**config.mk**
```make
export PLATFORM = asap7
export DESIGN_NAME = alu_cpu_core_flat
export DESIGN_NICKNAME = d
export VERILOG_FILES = /design/src/rtl/alu_cpu_core_if.sv /design/src/rtl/alu_cpu_core.sv /design/src/flat_wrapper.sv
export SDC_FILE = /design/constraint.sdc
export NUM_CORES = 1
export LEC_CHECK = 0
export ABC_AREA = 0
export BUFFER_PORTS_ARGS = -buffer_cell BUFx2_ASAP7_75t_R
export CORE_MARGIN = 1.2
export CORE_UTILIZATION = 59
export CORNER = TC
export CTS_CLUSTER_SIZE = 40
export DETAILED_ROUTE_END_ITERATION = 10
export GPL_ROUTABILITY_DRIVEN = 0
export PLACE_DENSITY = 0.95
export SLEW_MARGIN = 20
export SYNTH_ARGS = -nofsm -noshare
export SYNTH_HDL_FRONTEND = slang
export SYNTH_SLANG_ARGS = --single-unit
```
**constraint.sdc**
```tcl
# times in ps, capacitances in fF
create_clock -name clk -period 480 [get_ports clk]
set_input_delay 48 -clock clk [delete_from_list [all_inputs] [get_ports clk]]
set_output_delay 48 -clock clk [all_outputs]
set_load 2 [all_outputs]
```
**src/rtl/alu_cpu_core_if.sv**
```systemverilog
// Output bundle of the ALU sequencer: per-instruction fields plus the
// next_out / data_out handshake with the serialising consumer.
interface alu_cpu_core_if;
    logic       next_out;
    logic       data_out;
    logic [7:0] opcode;
    logic [7:0] operand_A_out;
    logic [7:0] operand_B_out;
    logic [7:0] result_out_cpu;
    logic       carry_out_cpu;
    logic       borrow_out_cpu;
    logic       result_ready;
    logic [7:0] pc_out;

    modport master (
        input  next_out,
        output data_out, opcode, operand_A_out, operand_B_out,
               result_out_cpu, carry_out_cpu, borrow_out_cpu,
               result_ready, pc_out
    );

    modport slave (
        output next_out,
        input  data_out, opcode, operand_A_out, operand_B_out,
               result_out_cpu, carry_out_cpu, borrow_out_cpu,
               result_ready, pc_out
    );
endinterface

```
**src/rtl/alu_cpu_core.sv**
```systemverilog
// Minimal 8-bit ALU sequencer: fetches {opcode, A, B} from a fixed ROM,
// executes it, and holds the fields on the bus until the consumer asks for more.
module alu_cpu_core (
    input  logic           clk,
    input  logic           rst,
    alu_cpu_core_if.master bus
);

    typedef enum logic [1:0] {S_FETCH, S_EXEC, S_OUT, S_HALT} state_t;

    localparam logic [7:0] OP_ADD  = 8'h01;
    localparam logic [7:0] OP_SUB  = 8'h02;
    localparam logic [7:0] OP_AND  = 8'h03;
    localparam logic [7:0] OP_OR   = 8'h04;
    localparam logic [7:0] OP_XOR  = 8'h05;
    localparam logic [7:0] OP_SHL  = 8'h06;
    localparam logic [7:0] OP_SHR  = 8'h07;
    localparam logic [7:0] OP_NOT  = 8'h08;
    localparam logic [7:0] OP_HALT = 8'hFF;

    state_t      state;
    state_t      next_state;
    logic [7:0]  pc;
    logic [23:0] rom_word;
    logic [7:0]  alu_res;
    logic        alu_carry;
    logic        alu_borrow;
    logic [8:0]  add_sum;

    // Program ROM; unlisted addresses behave as HALT.
    always_comb begin
        rom_word = {OP_HALT, 8'h00, 8'h00};
        case (pc)
            8'd0: rom_word = 24'h01_64_1B;
            8'd1: rom_word = 24'h01_C8_64;
            8'd2: rom_word = 24'h02_05_09;
            8'd3: rom_word = 24'h03_F0_3C;
            8'd4: rom_word = 24'h04_F0_0F;
            8'd5: rom_word = 24'h05_AA_FF;
            8'd6: rom_word = 24'h06_81_00;
            default: rom_word = {OP_HALT, 8'h00, 8'h00};
        endcase
    end

    always_comb begin
        next_state = state;
        case (state)
            S_FETCH: next_state = (rom_word[23:16] == OP_HALT) ? S_HALT : S_EXEC;
            S_EXEC:  next_state = S_OUT;
            S_OUT:   next_state = bus.next_out ? S_FETCH : S_OUT;
            S_HALT:  next_state = S_HALT;
            default: next_state = S_FETCH;
        endcase
    end

    always_ff @(posedge clk) begin
        if (rst) begin
            state <= S_FETCH;
            pc    <= 8'h00;
        end else begin
            state <= next_state;
            if (state == S_OUT && bus.next_out)
                pc <= pc + 8'h01;
        end
    end

    // ALU operates on the latched operands so EXEC sees stable inputs.
    always_comb begin
        alu_res    = 8'h00;
        alu_carry  = 1'b0;
        alu_borrow = 1'b0;
        add_sum    = {1'b0, bus.operand_A_out} + {1'b0, bus.operand_B_out};
        case (bus.opcode)
            OP_ADD: {alu_carry, alu_res} = add_sum;
            OP_SUB: begin
                alu_res    = bus.operand_A_out - bus.operand_B_out;
                alu_borrow = bus.operand_A_out < bus.operand_B_out;
            end
            OP_AND: alu_res = bus.operand_A_out & bus.operand_B_out;
            OP_OR:  alu_res = bus.operand_A_out | bus.operand_B_out;
            OP_XOR: alu_res = bus.operand_A_out ^ bus.operand_B_out;
            OP_SHL: begin
                alu_carry = bus.operand_A_out[7];
                alu_res   = {bus.operand_A_out[6:0], 1'b0};
            end
            OP_SHR: begin
                alu_carry = bus.operand_A_out[0];
                alu_res   = {1'b0, bus.operand_A_out[7:1]};
            end
            OP_NOT: alu_res = ~bus.operand_A_out;
            default: alu_res = 8'h00;
        endcase
    end

    // Output registers only move on FETCH/EXEC edges, so they stay frozen through S_OUT.
    always_ff @(posedge clk) begin
        if (rst) begin
            bus.opcode         <= 8'h00;
            bus.operand_A_out  <= 8'h00;
            bus.operand_B_out  <= 8'h00;
            bus.pc_out         <= 8'h00;
            bus.result_out_cpu <= 8'h00;
            bus.carry_out_cpu  <= 1'b0;
            bus.borrow_out_cpu <= 1'b0;
            bus.data_out       <= 1'b0;
            bus.result_ready   <= 1'b0;
        end else begin
            bus.data_out     <= (next_state == S_OUT);
            bus.result_ready <= (next_state == S_OUT);
            if (state == S_FETCH) begin
                bus.opcode        <= rom_word[23:16];
                bus.operand_A_out <= rom_word[15:8];
                bus.operand_B_out <= rom_word[7:0];
                bus.pc_out        <= pc;
            end
            if (state == S_EXEC) begin
                bus.result_out_cpu <= alu_res;
                bus.carry_out_cpu  <= alu_carry;
                bus.borrow_out_cpu <= alu_borrow;
            end
        end
    end

endmodule

```
**src/flat_wrapper.sv**
```systemverilog
// flat-port wrapper written by rule: the top's interface ports become plain ports
module alu_cpu_core_flat 
  (clk, rst, bus_next_out, bus_data_out, bus_opcode, bus_operand_A_out, bus_operand_B_out, bus_result_out_cpu, bus_carry_out_cpu, bus_borrow_out_cpu, bus_result_ready, bus_pc_out);
  alu_cpu_core_if bus_i ();
  input  logic clk;
  input  logic rst;
  input wire logic [$bits(bus_i.next_out)-1:0] bus_next_out;
  output wire logic [$bits(bus_i.data_out)-1:0] bus_data_out;
  output wire logic [$bits(bus_i.opcode)-1:0] bus_opcode;
  output wire logic [$bits(bus_i.operand_A_out)-1:0] bus_operand_A_out;
  output wire logic [$bits(bus_i.operand_B_out)-1:0] bus_operand_B_out;
  output wire logic [$bits(bus_i.result_out_cpu)-1:0] bus_result_out_cpu;
  output wire logic [$bits(bus_i.carry_out_cpu)-1:0] bus_carry_out_cpu;
  output wire logic [$bits(bus_i.borrow_out_cpu)-1:0] bus_borrow_out_cpu;
  output wire logic [$bits(bus_i.result_ready)-1:0] bus_result_ready;
  output wire logic [$bits(bus_i.pc_out)-1:0] bus_pc_out;
  assign bus_i.next_out = bus_next_out;
  assign bus_data_out = bus_i.data_out;
  assign bus_opcode = bus_i.opcode;
  assign bus_operand_A_out = bus_i.operand_A_out;
  assign bus_operand_B_out = bus_i.operand_B_out;
  assign bus_result_out_cpu = bus_i.result_out_cpu;
  assign bus_carry_out_cpu = bus_i.carry_out_cpu;
  assign bus_borrow_out_cpu = bus_i.borrow_out_cpu;
  assign bus_result_ready = bus_i.result_ready;
  assign bus_pc_out = bus_i.pc_out;
  alu_cpu_core u_core (.clk(clk), .rst(rst), .bus(bus_i));
endmodule
```
# Word-level counts from Yosys, hierarchy flattened
# Index checks and enable logic that the tools add are counted.
[op_classes]
n_div = 0
reduce_logical = 3
n_eq_ne = 19
n_shift = 0
n_mul = 0
n_mux = 7
n_bitwise = 4
addsub = 3
magnitude_cmp = 1
[op_table]
columns = ["op", "count"]
rows = [
  ["24-bit case mux with 7 select lines", 1],
  ["8-bit case mux with 8 select lines", 1],
  ["8-bit by 3-bit == test with 1-bit output (second input constant)", 7],
  ["8-bit by 2-bit == test with 1-bit output (second input constant)", 4],
  ["8-bit by 1-bit == test with 1-bit output (second input constant)", 2],
  ["8-bit by 8-bit adder with 9-bit output", 1],
  ["8-bit by 1-bit adder with 8-bit output (second input constant)", 1],
  ["8-bit bitwise AND", 1],
  ["8-bit by 4-bit == test with 1-bit output (second input constant)", 1],
  ["8-bit == test (second input constant)", 1],
  ["8-bit zero test", 1],
  ["8-bit less-than comparator", 1],
  ["8-bit NOT", 1],
  ["8-bit OR", 1],
  ["2-bit case mux with 4 select lines", 1],
  ["8-bit subtractor", 1],
  ["8-bit XOR", 1],
  ["2-bit == test (second input constant)", 3],
  ["2-bit two-way mux", 2],
  ["1-bit case mux with 3 select lines", 1],
  ["2-bit by 1-bit == test with 1-bit output (second input constant)", 1],
  ["2-bit zero test", 1],
  ["1-bit logical AND", 1],
  ["1-bit two-way mux", 1],
]
[word_totals]
inputBits = 3
ramBits = 0
memories = 0
rom_bits = 0
out_inout_bits = 44
word_cells = 47
latchBits = 0
register_bits = 53

# Logic depth before layout (Yosys ltp)
# Gate-level depths: netlist of the first run.
[logic_depth]
word_depth = 6
mapped_depth = 10
ltp_nobuf = 9

# Worst setup path after synthesis of the first run
# No wires, ideal clock.
[synth_path]
path_kind = "reg2reg"
startpoint = "register, netlist name u_core.bus.operand_A_out[1]"
endpoint = "register, netlist name u_core.bus.carry_out_cpu"
t_required_ps = 459.9
path_buffers = 1
arrival_time_ps = 384.4
synth_period_minus_slack_ps = 404.5
setup_time_ps = 20.1
path_slack_ps = 75.5
path_stages_with_launch = 11
path_cell_list = "DFFHQNx1 -> BUFx2 -> INVx1 -> FAx1 -> MAJx2 -> MAJx2 -> MAJx2 -> MAJx2 -> OA211x2 -> OAI21x1 -> OA211x2"
[synth_between]
elab_chain_len = 2
[synth_rtl]
columns = ["item", "line_no", "text"]
rows = [
  ["8-bit by 8-bit adder with 9-bit output", "alu_cpu_core.sv:72", "add_sum = {1'b0, bus.operand_A_out} + {1'b0, bus.operand_B_out};"],
  ["1-bit case mux with 3 select lines", "alu_cpu_core.sv:73", "case (bus.opcode)"],
]
# Every way passes these cells.
# A chain may end at the register's enable or synchronous reset.

# Worst setup path after layout of the first run
[layout_path]
startpoint = "register, netlist name u_core.bus.operand_B_out[1]"
endpoint = "register, netlist name u_core.bus.result_out_cpu[6]"
[layout_between]
elab_chain_len = 2
word_cells_on_any_way = 3
classes_between = "2 x add/sub; 1 x mux"
[layout_rtl]
columns = ["item", "line_no"]
rows = [
  ["8-bit subtractor or 8-bit by 8-bit adder with 9-bit output (tied branches)", "alu_cpu_core.sv:76, alu_cpu_core.sv:72"],
  ["8-bit case mux with 8 select lines *", "alu_cpu_core.sv:73"],
]
# Every way passes the cells marked *; elsewhere a longest branch is shown, timed or not.

==> metrics.yaml, run 1 <==
worst_setup_path:
  timing.rr.start: "u_core.bus.operand_B_out[1]$_SDFFE_PP0P_"
  criticalPathCategory: "flop to flop"
  cp-start-kind: "flop"
  cp_cell_sequence: "INVx1 -> FAx1 -> MAJx2 -> MAJx2 -> MAJx2 -> MAJx2 -> XNOR2x1 -> AO221x1 -> OA211x2"
  cpPeakStageDelay_ps: 80
  crit_family: "adder cells"
  worst-path-buf-inv: 1
  cp.arrival_ps: 445
  cp.required_ps: 536
  crit_top_cell: "MAJx2"
  slowest_stage: "DFFHQNx1"
  path_max_fanout: 7
  setup.worst_path.end_class: "flop"
  startpoint: "u_core.bus.operand_B_out[1]$_SDFFE_PP0P_"
logic_synthesis:
  netlist_top_cells_area: "DFFHQNx1 29%, OA211x2 11%, NAND2x1 6.6%, OR3x1 4.7%, BUFx2 3.9%"
  yosysWarnings: 1
  synth_compound_area_frac: 0.2795
  synth-seq-area-share: 0.2949
  ys_ff_latch: 47
  synth_comb_area_leader: "compound AO/OA/AOI/OAI gates"
  synthFlopType: "DFFHQNx1"
  synth_xor_area_frac: 0.05960
  synth_top_area_cell: "DFFHQNx1"
  synth_cell_types: 38
  avgSynthCellArea_um2: 0.1207
  yosysTopAreaCellShare: 0.2949
  synth_nets: 390
  synthArstFlopShare: 0
  synthAdderAreaFrac: 0.03137
  synthSimpleGateAreaFrac: 0.2158
  postSynthCellCount: 385
  syn_area_um2: 46.48
clock_network:
  clock_latency_ps: 58
  ctsResizeCount: 0
  cts_tree: "done"
  cts-htree-levels: 2
  clk_path_buf_depth: 2
  cts_buffers: 5
  postCtsHoldBufs: 0
  clk_pin_slew_ps: 45
  cts-root-buf: "BUFx2"
  cts.sinks: 47
  cts_setup_buffers: 0
cells_and_area:
  layout_common_cells: "51 x BUFx2, 47 x DFFHQNx1, 42 x OA211x2"
  antenna_cells: 0
  mostFrequentLayoutCell: "BUFx2"
  drive_gt1_frac: 0.4250
  instances_no_fill: 464
  synthToLayoutAreaGrowth_pct: 6.368
  multi_input_comb_area_um2: 27.25
  final_nets: 405
  fillers: 410
  seq_area_um2: 13.71
placement:
  placedCellCount: 457
  io_buffers: 46
  dp_hpwl_um: 701.5
  pre_cts_ws_ps: 100.2
floorplan:
  start_util: 0.6112
  io_pins: 47
  die_y_um: 11.28
  core_area_um2: 76.05
  rows: 32
  fp.dieArea_um2: 127.1
  die_w_um: 11.28
run_status:
  outcome: "finished, final reports clean"
pwr:
  peakVddDrop_v: 0.002366
  power_per_cell_area_mw_per_mm2: 10040
  leakage_uw: 0.04338
  total_power_uw: 496.6
sta:
  fin_ws_ps: 91.30
  fin_skew_ps: 5.861
  worstMarginPinSlew_ps: 210.1
  fmax_ghz: 2.573
  rsz0062_at_grt: "no"
  slew_viol_final: 0
  totalNegativeSetupSlack_ps: 0
  period_share: 0.8098
  hold_viol: 0
  maxSlewHeadroom: 0.3434
  setup_viol_count_final: 0
  finalCriticalPeriod_ps: 388.7
global_routing:
  gr-total-overflow: 0
  top_usage_layer: "M3"
  grt_use_m3: 0.2016
  grt.m2_usage: 0.1884
  grt.total_usage: 0.09083
  grt_max_degree: 38
  first_global_vias: 3131
  grt_pass1_wl_mm: 1.495
  m4_usage: 0.02184
drt:
  drc: 0
  drt_iter0_markers: 117
  drtPass1Iterations: 4
  routed-via-count: 3540
  wl_per_cell_um: 2.037
  drtAntennaViolNets: 0
  drt-vias-per-instance: 7.629
  routed_wl_um: 945
job:
  cap_violations: 0
min_path:
  hold_class: "input pin to flop"
  min_from: "rst"
-- stage by stage --
step	utilization	hold slack, ps	cell area [µm²]
floorplan	-	56.38	46.48
global placement	0.6386	58.38	48.57
detailed placement	0.6386	59.10	48.57
CTS	0.6501	17.21	49.44
global route	0.6501	15.21	49.44
finish	0.6501	15.28	49.44
-- where the power goes --
group          switching, µW  internal, µW
registers               33.1           151
logic                    119           122
clock network           38.6          32.2
-- final timing paths --
kind | endpoint | slack, ps | depth (start not counted)
hold / removal | u_core.bus.borrow_out_cpu$_SDFFE_PP0P_ | 15 | 2
setup reg to reg | u_core.bus.result_out_cpu[6]$_SDFFE_PP0P_ | 91 | 9
setup / recovery | u_core.bus.result_out_cpu[6]$_SDFFE_PP0P_ | 91 | 9
hold reg to reg | u_core.bus.result_out_cpu[2]$_SDFFE_PP0P_ | 58 | 1
-- cell type report --
| cell class | instances | area share |
|---|---|---|
| tap | 64 | 0.03775 |
| timing repair buffer | 47 | 0.06960 |
| multi-input combinational | 250 | 0.5512 |
| inverter | 49 | 0.04659 |
| clock inverter | 1 | 0.001474 |
| clock buffer | 6 | 0.01622 |
| sequential | 47 | 0.2772 |
-- state kept, by name, indices dropped and copies added (netlist names) --
signal and cells:
u_core.bus.borrow_out_cpu 1, u_core.bus.carry_out_cpu 1, u_core.bus.data_out 1, u_core.bus.opcode 4, u_core.bus.operand_A_out 7, u_core.bus.operand_B_out 7, u_core.bus.pc_out 8, u_core.bus.result_out_cpu 8
u_core.pc 8, u_core.state 2
-- cells by family (layout without fill, tap and decap cells) --
family	count (synthesis)	in the layout
xor+xnor	17	17
fa+ha+maj	10	10
simple gates	113	113
compound gates	110	110
flops	47	47
buf+inv	88	103
-- routing by layer --
metal / up-vias / routed length (µm)
M7: - / 0
M6: 0 / 0
M5: 0 / 36
M4: 54 / 93
M3: 256 / 503
M2: 1882 / 312
M1: 1348 / -
-- synthesized netlist by cell type (all sizes together), types with 3 or more instances --
library cell	n
OA211	42
NOR2	8
XNOR2	11
AO221	8
OA21	15
BUF	39
OAI22	7
AND3	13
NAND2	35
OR2	6
AND2	17
OR3	25
DFFHQN	47
AO21	19
MAJ	8
INV	49
AND4	3
OR4	5
XOR2	6
OAI21	6
Power figures use the tool's default switching activity.
==> run 2: changes to the inputs <==
==> constraint.sdc (replaced) <==
# times in ps, capacitances in fF
create_clock -name clk -period 380 [get_ports clk]
set_input_delay 38 -clock clk [delete_from_list [all_inputs] [get_ports clk]]
set_output_delay 38 -clock clk [all_outputs]
set_load 2 [all_outputs]
==> metrics.yaml, run 2 (synthesized netlist as in run 1, its figures left out) <==
floorplan:
  fp.dieArea_um2: 127.1  # unchanged
  start_util: 0.6112  # unchanged
  rows: 32  # unchanged
  die_y_um: 11.28  # unchanged
  die_w_um: 11.28  # unchanged
  core_area_um2: 76.05  # unchanged
  io_pins: 47  # unchanged
global_routing:
  grt_max_degree: 27  # was 38
  first_global_vias: 3334  # was 3,131
  m4_usage: 0.02055  # was 0.02184
  grt.total_usage: 0.09343  # was 0.09083
  grt_use_m3: 0.2089  # was 0.2016
  gr-total-overflow: 0  # unchanged
  grt_pass1_wl_mm: 1.548  # was 1.495 mm
  top_usage_layer: "M3"  # unchanged
  grt.m2_usage: 0.1940  # was 0.1884
drt:
  wl_per_cell_um: 2.000  # was 2.037 µm
  drt_iter0_markers: 124  # was 117
  wl_m3_um: 508  # was 503 µm
  drtAntennaViolNets: 0  # unchanged
  drc: 0  # unchanged
  routed-via-count: 3532  # was 3,540
  wl_m4_um: 88  # was 93 µm
  wl_m2_um: 323  # was 312 µm
  routed_wl_um: 956  # was 945 µm
  drt-vias-per-instance: 7.389  # was 7.629
  drtPass1Iterations: 4  # unchanged
pwr:
  p_int_uw: 381.1  # was 305.6 µW
  p_comb_frac: 0.514  # was 0.486
  leakage_uw: 0.04524  # was 0.04338 µW
  switchingPower_uw: 249.0  # was 190.9 µW
  swShare: 0.3952  # was 0.3845
  seqPwrFrac: 0.354  # was 0.372
  power_per_cell_area_mw_per_mm2: 12470  # was 10,040 mW/mm²
  pwr-share-clk: 0.132  # was 0.142
  peakVddDrop_v: 0.002861  # was 0.002366 V
sta:
  fin_skew_ps: 5.806  # was 5.861 ps
  hold_viol: 0  # unchanged
  rsz0062_at_grt: "no"  # unchanged
  slew_viol_final: 0  # unchanged
  finalCriticalPeriod_ps: 353.0  # was 388.7 ps
  setup_viol_count_final: 0  # unchanged
  period_share: 0.9289  # was 0.8098
  totalNegativeSetupSlack_ps: 0  # unchanged
  fmax_ghz: 2.833  # was 2.573 GHz
  maxSlewHeadroom: 0.3858  # was 0.3434
  worstMarginPinSlew_ps: 196.6  # was 210.1 ps
cells_and_area:
  drive_gt1_frac: 0.4493  # was 0.4250
  fillers: 388  # was 410
  mostFrequentLayoutCell: "BUFx2"  # unchanged
  biggestRegsByFlops: "u_core.bus.pc_out: 8 flops, u_core.bus.result_out_cpu: 8 flops, u_core.pc: 8 flops"  # unchanged
  synthToLayoutAreaGrowth_pct: 8.720  # was 6.368%
  antenna_cells: 0  # unchanged
  layout_common_cells: "51 x BUFx2, 46 x DFFHQNx1, 42 x OA211x2"  # was 51 x BUFx2, 47 x DFFHQNx1, 42 x OA211x2
  fin_util: 0.6645  # was 0.6501
  final_nets: 418  # was 405
worst_setup_path:
  setup.worst_path.end_class: "flop"  # unchanged
  cp.arrival_ps: 402  # was 445 ps
  criticalPathCategory: "flop to flop"  # unchanged
  cp-start-kind: "flop"  # unchanged
  path_max_fanout: 5  # was 7
  r2r_cells: 9  # unchanged
  cp.required_ps: 429  # was 536 ps
placement:
  dp_hpwl_um: 720.6  # was 701.5 µm
  io_buffers: 46  # unchanged
min_path:
  holdPathStages: 2  # unchanged
  hold_class: "input pin to flop"  # unchanged
clock_network:
  cts-root-buf: "BUFx2"  # unchanged
  postCtsHoldBufs: 0  # unchanged
  clk_pin_slew_ps: 49  # was 45 ps
  clk_path_buf_depth: 2  # unchanged
  cts_tree: "done"  # unchanged
  cts_setup_buffers: 0  # unchanged
  ctsResizeCount: 0  # unchanged
  cts-htree-levels: 2  # unchanged
  cts.sinks: 47  # unchanged
  cts_buffers: 5  # unchanged
  clock_latency_ps: 59  # was 58 ps
run_status:
  outcome: "finished, final reports clean"  # unchanged
job:
  cap_violations: 0  # unchanged
## run 2: through the flow
step / hold WS (ps) / cell area [µm²] / power [µW] / instances / worst slack [ps]
after floorplan: 56.38 / 46.52 / 503.6 / 385 / 2.271
after global placement: 58.59 / 49.73 / 546.3 / 470 / 35.71
after detailed placement: 58.44 / 49.73 / 552.1 / 470 / 32.05
after CTS: 2.870 / 50.53 / 628.9 / 478 / 27.12
after global routing: 0.9312 / 50.53 / 650.5 / 478 / 20.12
final: 2.296 / 50.53 / 630.1 / 478 / 27.02
## run 2: worst max-delay path: stages (launching register included)
cell	delay [ps]
DFFHQNx1	62
INVx1	33
FAx1	39
MAJx2	39
MAJx2	35
MAJx2	31
MAJx2	31
OA211x2	34
OAI21x1	12
OA211x2	27
## run 2: final timing paths
| kind | startpoint | endpoint | slack (ps) |
|---|---|---|---|
| max | u_core.bus.operand_B_out[1]$_SDFFE_PP0P_ | u_core.bus.carry_out_cpu$_SDFFE_PP0P_ | 27 |
| min | rst | u_core.bus.borrow_out_cpu$_SDFFE_PP0P_ | 2 |
| max reg2reg | u_core.bus.operand_B_out[1]$_SDFFE_PP0P_ | u_core.bus.carry_out_cpu$_SDFFE_PP0P_ | 27 |
| min reg2reg | u_core.bus.result_out_cpu[2]$_SDFFE_PP0P_ | u_core.bus.result_out_cpu[2]$_SDFFE_PP0P_ | 58 |
## run 2: cell type report
class / count / area, µm² / area share
multi-input cells: 250 / 27.25 / 0.5392
flip-flops and latches: 47 / 13.72 / 0.2715
repair buffers: 60 / 4.578 / 0.09059
inverters: 49 / 2.318 / 0.04587
well taps: 64 / 1.866 / 0.03693
clock buffers: 6 / 0.5686 / 0.01125
clock inverters: 2 / 0.2333 / 0.004616
## run 2: routing by layer
layer	share of wire	vias to the layer above
M5	0.037	0
M7	0	-
M6	0	0
M4	0.092	46
M2	0.34	1876
M1	-	1374
M3	0.53	236
## run 2: power by group through the flow
stage / clock, µW / combinational [µW] / sequential, µW
6_report: 83.1 / 324 / 223
5_1_grt: 87.0 / 338 / 225
4_1_cts: 82.9 / 323 / 223
3_5_place_dp: 0 / 322 / 230
3_3_place_gp: 0 / 318 / 229
2_1_floorplan: 0 / 291 / 213
